## config.mk

```make
export PLATFORM = asap7
export DESIGN_NAME = meter_ctrl
export DESIGN_NICKNAME = d
export VERILOG_FILES = /design/src/rtl/meter_pkg.sv /design/src/rtl/meter_ctrl_bin2bcd14.sv /design/src/rtl/meter_ctrl.sv
export SDC_FILE = /design/constraint.sdc
export NUM_CORES = 1
export LEC_CHECK = 0
export BUFFER_PORTS_ARGS = -buffer_cell BUFx2_ASAP7_75t_R
export CORE_MARGIN = 0.75
export CORE_UTILIZATION = 55
export CORNER = WC
export DETAILED_ROUTE_END_ITERATION = 10
export PLACE_DENSITY = 0.75
export SLEW_MARGIN = 20
export SYNTH_ARGS = -nofsm -noshare
export SYNTH_HDL_FRONTEND = slang
export SYNTH_SLANG_ARGS = --single-unit
```

## constraint.sdc

```tcl
# times in ps, capacitances in fF
create_clock -name clk -period 1870 [get_ports clk]
set_input_delay 280.5 -clock clk [delete_from_list [all_inputs] [get_ports clk]]
set_output_delay 280.5 -clock clk [all_outputs]
set_load 2 [all_outputs]
```

## src/rtl/meter_pkg.sv

```systemverilog
// Shared constants and state encoding for the parking-meter countdown block.
package meter_pkg;

    // Counter range and the LOW/RUN boundary
    localparam logic [13:0] MAX_TIME   = 14'd9999;
    localparam logic [13:0] LOW_THRESH = 14'd200;

    // Seconds added by each button pulse
    localparam logic [13:0] ADD_U = 14'd10;
    localparam logic [13:0] ADD_L = 14'd180;
    localparam logic [13:0] ADD_R = 14'd200;
    localparam logic [13:0] ADD_D = 14'd550;

    // Values forced while a preset switch is held
    localparam logic [13:0] PRESET_SW0 = 14'd10;
    localparam logic [13:0] PRESET_SW1 = 14'd205;

    typedef enum logic [1:0] {
        EXPIRED = 2'd0,
        LOW     = 2'd1,
        RUN     = 2'd2
    } meter_state_t;

endpackage

```

## src/rtl/meter_ctrl_bin2bcd14.sv

```systemverilog
// Combinational double-dabble: 14-bit binary (0..9999) to four BCD digits.
module bin2bcd14 (
    input  logic [13:0] bin,
    output logic [15:0] bcd
);

    logic [29:0] shift_reg_next;

    // Shift-and-add-3: correct every BCD nibble >= 5 before each left shift
    always_comb begin
        shift_reg_next = {16'd0, bin};
        for (int i = 0; i < 14; i++) begin
            for (int d = 0; d < 4; d++) begin
                if (shift_reg_next[14 + 4*d +: 4] >= 4'd5) begin
                    shift_reg_next[14 + 4*d +: 4] = shift_reg_next[14 + 4*d +: 4] + 4'd3;
                end
            end
            shift_reg_next = shift_reg_next << 1;
        end
    end

    assign bcd = shift_reg_next[29:14];

endmodule

```

## src/rtl/meter_ctrl.sv

```systemverilog
// Parking-meter countdown sequencer: saturating seconds counter with button
// adds, preset switches, 1 Hz decrement and display flash control.
// Optional feature macro: METER_LOW_FLASH_EN (0.5 Hz flash in the LOW state).
module meter_ctrl
    import meter_pkg::*;
#(
    parameter int TICK_DIV = 100000000
) (
    input  logic        clk,
    input  logic        rst,
    input  logic        pulse_btnu,
    input  logic        pulse_btnl,
    input  logic        pulse_btnr,
    input  logic        pulse_btnd,
    input  logic        sw0,
    input  logic        sw1,
    output logic [13:0] time_bin,
    output logic [15:0] digits,
    output logic        blank,
    output logic        expired
);

    localparam int CNT_W = (TICK_DIV > 2) ? $clog2(TICK_DIV) : 1;
    localparam logic [CNT_W-1:0] CNT_LAST = CNT_W'(TICK_DIV - 1);
    localparam logic [CNT_W-1:0] CNT_HALF = CNT_W'(TICK_DIV / 2 - 1);

    logic [CNT_W-1:0] sec_cnt_reg;
    logic [1:0]       phase_reg;
    logic [13:0]      time_reg, time_next;
    logic [15:0]      digits_reg, bcd_next;
    logic             blank_reg, blank_next;
    meter_state_t     state_reg, state_next;
    logic             tick, half, preset, dec;
    logic [14:0]      add_sum, sum_next;

    assign preset = sw0 | sw1;
    assign tick   = (sec_cnt_reg == CNT_LAST);
    assign half   = (sec_cnt_reg == CNT_HALF) || tick;
    assign dec    = tick && (time_reg != 14'd0);

    // Second prescaler and flash phase; both frozen at zero while a preset is held
    always_ff @(posedge clk or posedge rst) begin
        if (rst) begin
            sec_cnt_reg <= '0;
            phase_reg   <= 2'd0;
        end else if (preset) begin
            sec_cnt_reg <= '0;
            phase_reg   <= 2'd0;
        end else begin
            sec_cnt_reg <= tick ? '0 : sec_cnt_reg + 1'b1;
            if (half) begin
                phase_reg <= phase_reg + 2'd1;
            end
        end
    end

    // Next time value: presets win, otherwise add pulses, subtract tick, saturate
    always_comb begin
        add_sum = 15'd0;
        if (pulse_btnu) add_sum = add_sum + {1'b0, ADD_U};
        if (pulse_btnl) add_sum = add_sum + {1'b0, ADD_L};
        if (pulse_btnr) add_sum = add_sum + {1'b0, ADD_R};
        if (pulse_btnd) add_sum = add_sum + {1'b0, ADD_D};
        sum_next = {1'b0, time_reg} + add_sum - {14'd0, dec};
        if (sw0) begin
            time_next = PRESET_SW0;
        end else if (sw1) begin
            time_next = PRESET_SW1;
        end else if (sum_next > {1'b0, MAX_TIME}) begin
            time_next = MAX_TIME;
        end else begin
            time_next = sum_next[13:0];
        end
    end

    // Time register and the registered BCD image of it
    always_ff @(posedge clk or posedge rst) begin
        if (rst) begin
            time_reg   <= 14'd0;
            digits_reg <= 16'd0;
        end else begin
            time_reg   <= time_next;
            digits_reg <= bcd_next;
        end
    end

    bin2bcd14 u_bcd (
        .bin (time_reg),
        .bcd (bcd_next)
    );

    // State register
    always_ff @(posedge clk or posedge rst) begin
        if (rst) begin
            state_reg <= EXPIRED;
        end else begin
            state_reg <= state_next;
        end
    end

    // Next state is classified from the upcoming time value
    always_comb begin
        if (time_next == 14'd0) begin
            state_next = EXPIRED;
        end else if (time_next < LOW_THRESH) begin
            state_next = LOW;
        end else begin
            state_next = RUN;
        end
    end

    // Flash decode: EXPIRED flashes at 1 Hz, LOW optionally at 0.5 Hz
    always_comb begin
        blank_next = 1'b0;
        case (state_reg)
            EXPIRED: blank_next = phase_reg[0];
`ifdef METER_LOW_FLASH_EN
            LOW:     blank_next = phase_reg[1];
`else
            LOW:     blank_next = 1'b0;
`endif
            default: blank_next = 1'b0;
        endcase
    end

    // Registered blank so the display sees a glitch-free flag
    always_ff @(posedge clk or posedge rst) begin
        if (rst) begin
            blank_reg <= 1'b0;
        end else begin
            blank_reg <= blank_next;
        end
    end

    assign time_bin = time_reg;
    assign digits   = digits_reg;
    assign blank    = blank_reg;
    assign expired  = (state_reg == EXPIRED);

endmodule
```

==> results of run 1 <==
==> synthesized netlist by cell type (8+ instances only) <==
| master | count |
|---|---|
| AND2x2 | 59 |
| AND3x1 | 48 |
| AND4x1 | 14 |
| AND5x1 | 8 |
| AO21x1 | 62 |
| AO221x1 | 9 |
| AO31x2 | 8 |
| AO32x1 | 9 |
| AOI21x1 | 23 |
| BUFx2 | 35 |
| BUFx3 | 13 |
| BUFx6f | 8 |
| DFFASRHQNx1 | 61 |
| INVx1 | 69 |
| MAJx2 | 8 |
| NAND2x1 | 59 |
| NAND3x1 | 8 |
| NOR2x1 | 20 |
| OA211x2 | 16 |
| OA21x2 | 21 |
| OAI21x1 | 22 |
| OR2x2 | 21 |
| OR3x1 | 38 |
| OR4x1 | 14 |
| XNOR2x2 | 37 |
| XOR2x2 | 8 |
==> metal layers <==
layer  routed length [um]  global-route usage
M4                    153             0.02685
M5                     29             0.01783
M7                      0                   0
M3                    919              0.2202
M2                    604              0.2209
M6                      0                   0
==> critical path, delay by kind of cell (launching register included) <==
family	cells	cell delay, ps
simple gates	13	623
flops	1	121
fa+ha+maj	5	188
buf+inv	6	159
compound gates	5	213
xor+xnor	1	58
==> kinds of logic (layout without fill, tap and decap cells) <==
| logic type | count (synthesis) | count (layout) | share of synthesized area |
|---|---|---|---|
| simple gates | 294 | 294 | 0.2883 |
| compound gates | 209 | 209 | 0.2720 |
| other cells | 1 | 61 | 0.0004648 |
| buf+inv | 132 | 135 | 0.08923 |
| xor+xnor | 48 | 48 | 0.08226 |
| flops | 61 | 61 | 0.2457 |
| fa+ha+maj | 13 | 13 | 0.02200 |
==> metrics by stage <==
step	instance area [sq um]	std cells	hold slack (ps)	worst slack (ps)
2_1_floorplan	96.74	818	92.88	517.5
3_3_place_gp	97.76	901	102.6	527.7
3_5_place_dp	97.76	901	104.1	505.8
4_1_cts	99.42	917	104.9	496.3
5_1_grt	99.42	917	110.3	440.6
6_report	99.42	917	104.7	495.3
==> area by class of cell <==
type	count	area (sq um)	area share
clock buffers	10	1.094	0.01100
clock inverters	6	0.5686	0.005719
inverters	74	3.339	0.03358
multi-input cells	564	62.55	0.6291
flip-flops and latches	61	23.12	0.2326
well taps	96	2.799	0.02816
tie cells	61	2.668	0.02684
repair buffers	45	3.281	0.03300
==> placed cells by master (no fill, tap or decap), types with 8 or more instances in the layout <==
| cell type | n |
|---|---|
| NOR2x1 | 20 |
| AOI21x1 | 23 |
| AND5x1 | 8 |
| XOR2x2 | 8 |
| BUFx2 | 45 |
| TIEHIx1 | 61 |
| MAJx2 | 8 |
| OR4x1 | 14 |
| OA211x2 | 16 |
| AO31x2 | 8 |
| AND4x1 | 14 |
| AO21x1 | 62 |
| OR3x1 | 38 |
| AO32x1 | 9 |
| BUFx4 | 9 |
| INVx1 | 68 |
| OR2x2 | 21 |
| DFFASRHQNx1 | 61 |
| NAND3x1 | 8 |
| XNOR2x2 | 37 |
| OA21x2 | 21 |
| AND3x1 | 48 |
| OAI21x1 | 22 |
| AND2x2 | 59 |
| AO221x1 | 9 |
| NAND2x1 | 59 |
==> worst min path at each step <==
stage	start	endpoint	slack [ps]
2_1_floorplan	time_bin[0]	digits[0]	93
3_3_place_gp	sec_cnt_reg[3]	sec_cnt_reg[3]	103
3_5_place_dp	time_bin[0]	digits[0]	104
4_1_cts	time_bin[0]	digits[0]	105
5_1_grt	sec_cnt_reg[5]	sec_cnt_reg[5]	110
6_report	time_bin[0]	digits[0]	105
==> metrics.yaml, run 1 <==
drt_iter0_markers: 168
crit_required_ps: 1957
yosysTopAreaCell: "DFFASRHQNx1"
rsz0062_at_grt: "no"
start_util: 0.5557
grt_use_total: 0.1005
drc: 0
hold_violations: 0
status: "complete, no violations"
end_kind: "flip-flop"
path_common_cell: "INVx1"
synthArstFlopShare: 1.000
cts_buffer_depth: 2
layout_min_cycle_time_ps: 1375
wl_mm: 1.706
worst_path_largest_cell_delay_ps: 121
cts_resized: 0
setup_tns_ps: 0
r2r_slack_ps: 495
hold_depth: 1
ant_nets: 0
reg2regPathDepth: 30
hpwl_mm: 1.316
htreeDepth: 3
rr_startpoint: "sec_cnt_reg[0]"
grt.overflow.total: 0
avgSynthCellArea_sq_um: 0.1242
drive_above_1_share: 0.3106
synth_top_flop_cell: "DFFASRHQNx1"
critPathLaunchType: "flip-flop"
worst_slew_pin_slew_ps: 240.4
cts-root-buf: "BUFx4"
final_max_slew_viol_count: 0
crit_arrival_ps: 1461
yosysWarnings: 1
fmax_mhz: 727.4
hp-class: "flip-flop to flip-flop"
gp_congestion: 0.5688
startpoint: "sec_cnt_reg[0]"
row_count: 48
postCtsSetupRepairBufs: 0
period_share: 0.7351
r2r_end: "state_reg[0]"
synth.area.top_cells: "DFFASRHQNx1 25%, XNOR2x2 6.3%, AO21x1 5.8%"
clkLatencyLatePin_ps: 94
die_height_um: 14.58
ys_seq_area_frac: 0.2457
cp_max_fo: 12
grt_max_degree: 38
synth-seq-cells: 61
portBuffers: 39
grt_pass1_wl_mm: 2.837
io_pins: 40
grt_pass1_vias: 6347
area_growth_syn_to_layout_pct: 5.639
clock_skew_ps: 6.148
num_vias: 6999
core_area_sq_um: 169.4
final_util: 0.5870
largest_reg_flops: 27
synth_top_area_frac: 0.2457
cts-hold-fix-buffers: 0
post_drt_wl_per_cell_um: 1.860
slew-limit-headroom: 0.2489
cts_buffers: 9
syn_area_sq_um: 94.11
numClockSinks: 61
crit_type: "flip-flop to flip-flop"
crit_slowest_cell: "DFFASRHQNx1"
clk_pin_slew_ps: 33
n_antenna_cell: 0
maxCapViolations: 0
finalNetCount: 829
synthCells: 758
synth_cell_types: 42
avgViaCountPerCell: 7.632
tritoncts: "built"
die_x_um: 14.58
crit_path_end: "state_reg[0]"
fill_cells: 889
die_area_sq_um: 212.6
firstDrtPassIters: 4
setup_violations: 0
Power of run 1 is not shown: default switching activity piles up to over one toggle a cycle in this logic, so the estimate is an artifact.
==> run 2: changes to the inputs <==
--- a/config.mk
+++ b/config.mk
@@ -10,7 +10,7 @@
 export CORE_UTILIZATION = 55
 export CORNER = WC
 export DETAILED_ROUTE_END_ITERATION = 10
-export PLACE_DENSITY = 0.75
+export PLACE_DENSITY = 0.78
 export SLEW_MARGIN = 20
 export SYNTH_ARGS = -nofsm -noshare
 export SYNTH_HDL_FRONTEND = slang
==> constraint.sdc (replaced) <==
# times in ps, capacitances in fF
create_clock -name clk -period 1220 [get_ports clk]
set_input_delay 183 -clock clk [delete_from_list [all_inputs] [get_ports clk]]
set_output_delay 183 -clock clk [all_outputs]
set_load 2 [all_outputs]
==> run 2 against run 1 <==
The flow now finishes with violations (negative setup slack). Largest cell class unchanged. Final area is 5.6% higher. Sequential share of layout area is 1.2 points lower. Clock skew is 1.7 ps higher.
==> metrics.yaml, run 2 (synthesized netlist as in run 1, its figures left out) <==
status: "complete, but fails checks"
violations: "negative setup slack"
htreeDepth: 3
crit_slowest_cell: "DFFASRHQNx1"
period_share: 1.023
firstDrtPassIters: 4
layout_min_cycle_time_ps: 1249
crit_required_ps: 1306
grt_max_degree: 35
postLayoutSetupSlackWorst_ps: -28.61
worst_slew_pin_slew_ps: 186.2
ant_nets: 0
final_max_slew_viol_count: 0
final_cell_mix: "101 x BUFx2, 68 x INVx1, 62 x AO21x1, 61 x DFFASRHQNx1, 61 x TIEHIx1"
wl_mm: 1.714
grt_pass1_wl_mm: 2.864
fill_cells: 859
worst_path_largest_cell_delay_ps: 100
fmax_mhz: 800.9
num_vias: 7142
grt.overflow.total: 0
clkLatencyLatePin_ps: 95
grt_use_total: 0.1000
maxCapViolations: 0
die_area_sq_um: 212.6
tritoncts: "built"
avgViaCountPerCell: 7.295
io_pins: 40
row_count: 48
largest_reg_flops: 27
crit_type: "flip-flop to flip-flop"
cts-hold-fix-buffers: 0
final_common_cell: "BUFx2"
grt_pass1_vias: 6646
area_growth_syn_to_layout_pct: 11.54
hpwl_mm: 1.349
slew-limit-headroom: 0.4181
die_x_um: 14.58
fin_hold_ws_ps: 101.6
start_util: 0.5557
final_util: 0.6198
n_antenna_cell: 0
numClockSinks: 61
drt_iter0_markers: 198
finalNonFillerCells: 979
crit_arrival_ps: 1335
die_height_um: 14.58
end_kind: "flip-flop"
rsz0062_at_grt: "yes"
cts-root-buf: "BUFx4"
setup_violations: 2
cts_buffers: 9
portBuffers: 39
gp_congestion: 0.5719
clock_skew_ps: 7.860
drive_above_1_share: 0.3624
hold_violations: 0
clk_pin_slew_ps: 39
core_area_sq_um: 169.4
drc: 0
dp_cells: 954
path_common_cell: "INVx1"
hp-class: "flip-flop to flip-flop"
cts_buffer_depth: 2
critPathLaunchType: "flip-flop"
post_drt_wl_per_cell_um: 1.751
cp_max_fo: 6
finalNetCount: 891
[run 2: cell count changes in the layout (fill, tap and decap cells not counted), moves of 2 or more]
cell    before  now
AND2x4       0    3
BUFx3        0    3
AND2x2      59   56
AND5x2       0    2
INVx2        5    3
BUFx6f       0    2
AND5x1       8    6
BUFx2       45  101
INVx3        1    3
[run 2: repair_timing]
| action | CTS | global route |
|---|---|---|
| gates resized for setup | 8 | 5 |
| setup buffers | 4 | 3 |
| endpoints found under the setup margin | 2 | 4 |
| pin swaps | 6 | 2 |
[run 2: final timing paths]
kind,from,endpoint,slack [ps],cells past startpoint
max in group asynchronous,rst,sec_cnt_reg[4],918,3
setup reg to reg,sec_cnt_reg[23],state_reg[0],-29,30
setup / recovery,sec_cnt_reg[23],state_reg[0],-29,30
hold reg to reg,sec_cnt_reg[5],sec_cnt_reg[5],102,2
hold / removal,sec_cnt_reg[5],sec_cnt_reg[5],102,2
min in group asynchronous,rst,sec_cnt_reg[25],120,2
[run 2: per-stage QoR]
stage          area (sq um)  setup slack, ps  TNS (ps)
2_1_floorplan         96.81           -125.0    -157.6
3_3_place_gp          101.6           -42.62    -67.75
3_5_place_dp          101.6           -58.49    -101.9
4_1_cts               104.3           -34.44    -43.46
5_1_grt               105.0           -77.95    -130.5
6_report              105.0           -28.61    -31.10
[run 2: worst max-delay path: cells and delay by family, from the launching register on]
family,cells,cell delay [ps]
AO/OA/AOI/OAI,4,175
flip-flops,1,100
buffers and inverters,6,149
AND/OR/NAND/NOR,14,581
adder cells (fa/ha/maj),5,176
XOR/XNOR,1,54
[run 2: layout make-up]
type	count	area, sq um	area share
tie	61	2.668	0.02542
inverter	74	3.368	0.03208
sequential	61	23.12	0.2203
tap	96	2.799	0.02667
clock inverter	7	0.9331	0.008889
clock buffer	9	0.9185	0.008750
multi-input combinational	564	63.13	0.6014
timing repair buffer	107	8.034	0.07653
[run 2: routing by layer]
metal | vias up | GRT usage | routed length [um]
M2 | 3911 | 0.2172 | 598
M7 | - | 0 | 0
M4 | 34 | 0.02234 | 166
M1 | 2821 | - | -
M6 | 0 | 0 | 0
M5 | 0 | 0.01920 | 24
M3 | 376 | 0.2237 | 926
Power of run 2 is left out for the same reason.
==> run 3: changes to the inputs <==
--- a/config.mk
+++ b/config.mk
@@ -6,11 +6,14 @@
 export NUM_CORES = 1
 export LEC_CHECK = 0
 export BUFFER_PORTS_ARGS = -buffer_cell BUFx2_ASAP7_75t_R
+export CELL_PAD_IN_SITES_DETAIL_PLACEMENT = 1
+export CELL_PAD_IN_SITES_GLOBAL_PLACEMENT = 1
 export CORE_MARGIN = 0.75
-export CORE_UTILIZATION = 55
+export CORE_UTILIZATION = 45
 export CORNER = WC
 export DETAILED_ROUTE_END_ITERATION = 10
-export PLACE_DENSITY = 0.78
+export PLACE_DENSITY_LB_ADDON = 0.1
+export SETUP_SLACK_MARGIN = 20.0
 export SLEW_MARGIN = 20
 export SYNTH_ARGS = -nofsm -noshare
 export SYNTH_HDL_FRONTEND = slang
==> run 3 against run 2 <==
The run still ends with negative setup slack unresolved. Register-to-register slack lost 16 ps. Routed wire length grew 15%. Fmax is 1.2% lower. Core utilization fell by 11 points. First-iteration DRC count down 41%. Cell count up 1.8%. Hold slack improved by 1.1 ps. Flip-flop and latch count is the same. Die area is 20% higher. Largest cell class unchanged.
==> metrics.yaml, run 3 (synthesized netlist as in run 1, its figures left out) <==
finalNonFillerCells: 997
r2r_slack_ps: -44
grt_pass1_vias: 6923
crit_type: "flip-flop to flip-flop"
ant_nets: 0
grt.overflow.total: 0
dp_cells: 972
drc: 0
path_common_cell: "INVx1"
crit_slowest_cell: "DFFASRHQNx1"
hold_violations: 0
num_vias: 7196
drt_iter0_markers: 117
numClockSinks: 61
n_antenna_cell: 0
slew-limit-headroom: 0.3441
status: "complete, but fails checks"
clk_pin_slew_ps: 34
postLayoutSetupSlackWorst_ps: -44.24
die_x_um: 15.96
core_area_sq_um: 206.3
avgViaCountPerCell: 7.218
firstDrtPassIters: 4
cts_buffer_depth: 2
cts_buffers: 9
critPathLaunchType: "flip-flop"
setup_violations: 2
drive_above_1_share: 0.3670
cp_max_fo: 6
io_pins: 40
clock_skew_ps: 7.105
hp-class: "flip-flop to flip-flop"
violations: "negative setup slack"
wl_mm: 1.977
final_common_cell: "BUFx2"
fmax_mhz: 791.0
htreeDepth: 3
tritoncts: "built"
crit_required_ps: 1303
portBuffers: 39
grt_pass1_wl_mm: 3.262
die_height_um: 15.96
worst_path_largest_cell_delay_ps: 97
gp_congestion: 0.5534
cts-root-buf: "BUFx4"
clkLatencyLatePin_ps: 91
cp_top_family: "simple AND/OR/NAND/NOR gates"
area_growth_syn_to_layout_pct: 12.29
grt_use_total: 0.09452
final_cell_mix: "99 x BUFx2, 67 x INVx1, 62 x AO21x1, 61 x DFFASRHQNx1, 61 x TIEHIx1"
grt_max_degree: 33
row_count: 53
worst_slew_pin_slew_ps: 209.9
rsz0062_at_grt: "yes"
crit_arrival_ps: 1347
hpwl_mm: 1.566
die_area_sq_um: 254.8
finalNetCount: 901
cts-hold-fix-buffers: 0
maxCapViolations: 0
post_drt_wl_per_cell_um: 1.983
period_share: 1.036
final_max_slew_viol_count: 0
layout_min_cycle_time_ps: 1264
end_kind: "flip-flop"
cp_num_buf_inv: 6
largest_reg_flops: 27
start_util: 0.4562
## run 3: changes by cell type in the layout (fill, tap and decap cells not counted), moves of 2 or more
cell	previous run	this run
BUFx6f	2	4
BUFx2	101	99
INVx3	3	6
AND5x2	2	0
AND5x1	6	8
BUFx3	3	13
INVx4	3	0
## run 3: path summary, 6_finish.rpt
check,start,endpoint,depth (start not counted)
worst max-delay path,sec_cnt_reg[23],state_reg[0],30
worst min-delay path,time_bin[0],digits[0],1
worst max register to register,sec_cnt_reg[23],state_reg[0],30
worst min register to register,time_bin[0],digits[0],1
max in group asynchronous,rst,time_bin[11],3
min in group asynchronous,rst,sec_cnt_reg[20],2
## run 3: area by class of cell
class | count | area [sq um]
multi-input cells | 564 | 62.80
well taps | 106 | 3.091
repair buffers | 117 | 9.054
clock inverters | 3 | 0.2479
flip-flops and latches | 61 | 23.12
clock buffers | 11 | 1.298
fillers | 1488 | 100.6
tie cells | 61 | 2.668
inverters | 74 | 3.397
## run 3: repair_timing
action	in CTS	in global routing
setup buffers	5	6
setup endpoints to repair	3	14
resized for setup	6	20
pin swaps	7	6
## run 3: routing by layer
| layer | up-vias | track usage | routed length [um] |
|---|---|---|---|
| M3 | 250 | 0.2050 | 1042 |
| M1 | 2839 | - | - |
| M4 | 25 | 0.01411 | 110 |
| M5 | 0 | 0.01705 | 24 |
| M6 | 0 | 0 | 0 |
| M7 | - | 0 | 0 |
| M2 | 4082 | 0.2194 | 800 |
## run 3: metrics by stage
step                area (sq um)  hold slack (ps)  utilization  TNS [ps]  worst slack (ps)
detailed placement         102.5            104.5       0.4969    -83.87            -51.27
finish                     105.7            102.7       0.5122    -61.64            -44.24
CTS                        104.6            105.6       0.5070    -61.56            -45.08
global route               105.7            107.8       0.5122    -248.1            -106.1
global placement           102.5            102.5       0.4969    -51.19            -33.51
floorplan                  96.81            92.88            -    -157.6            -125.0
Power of run 3 is left out for the same reason.
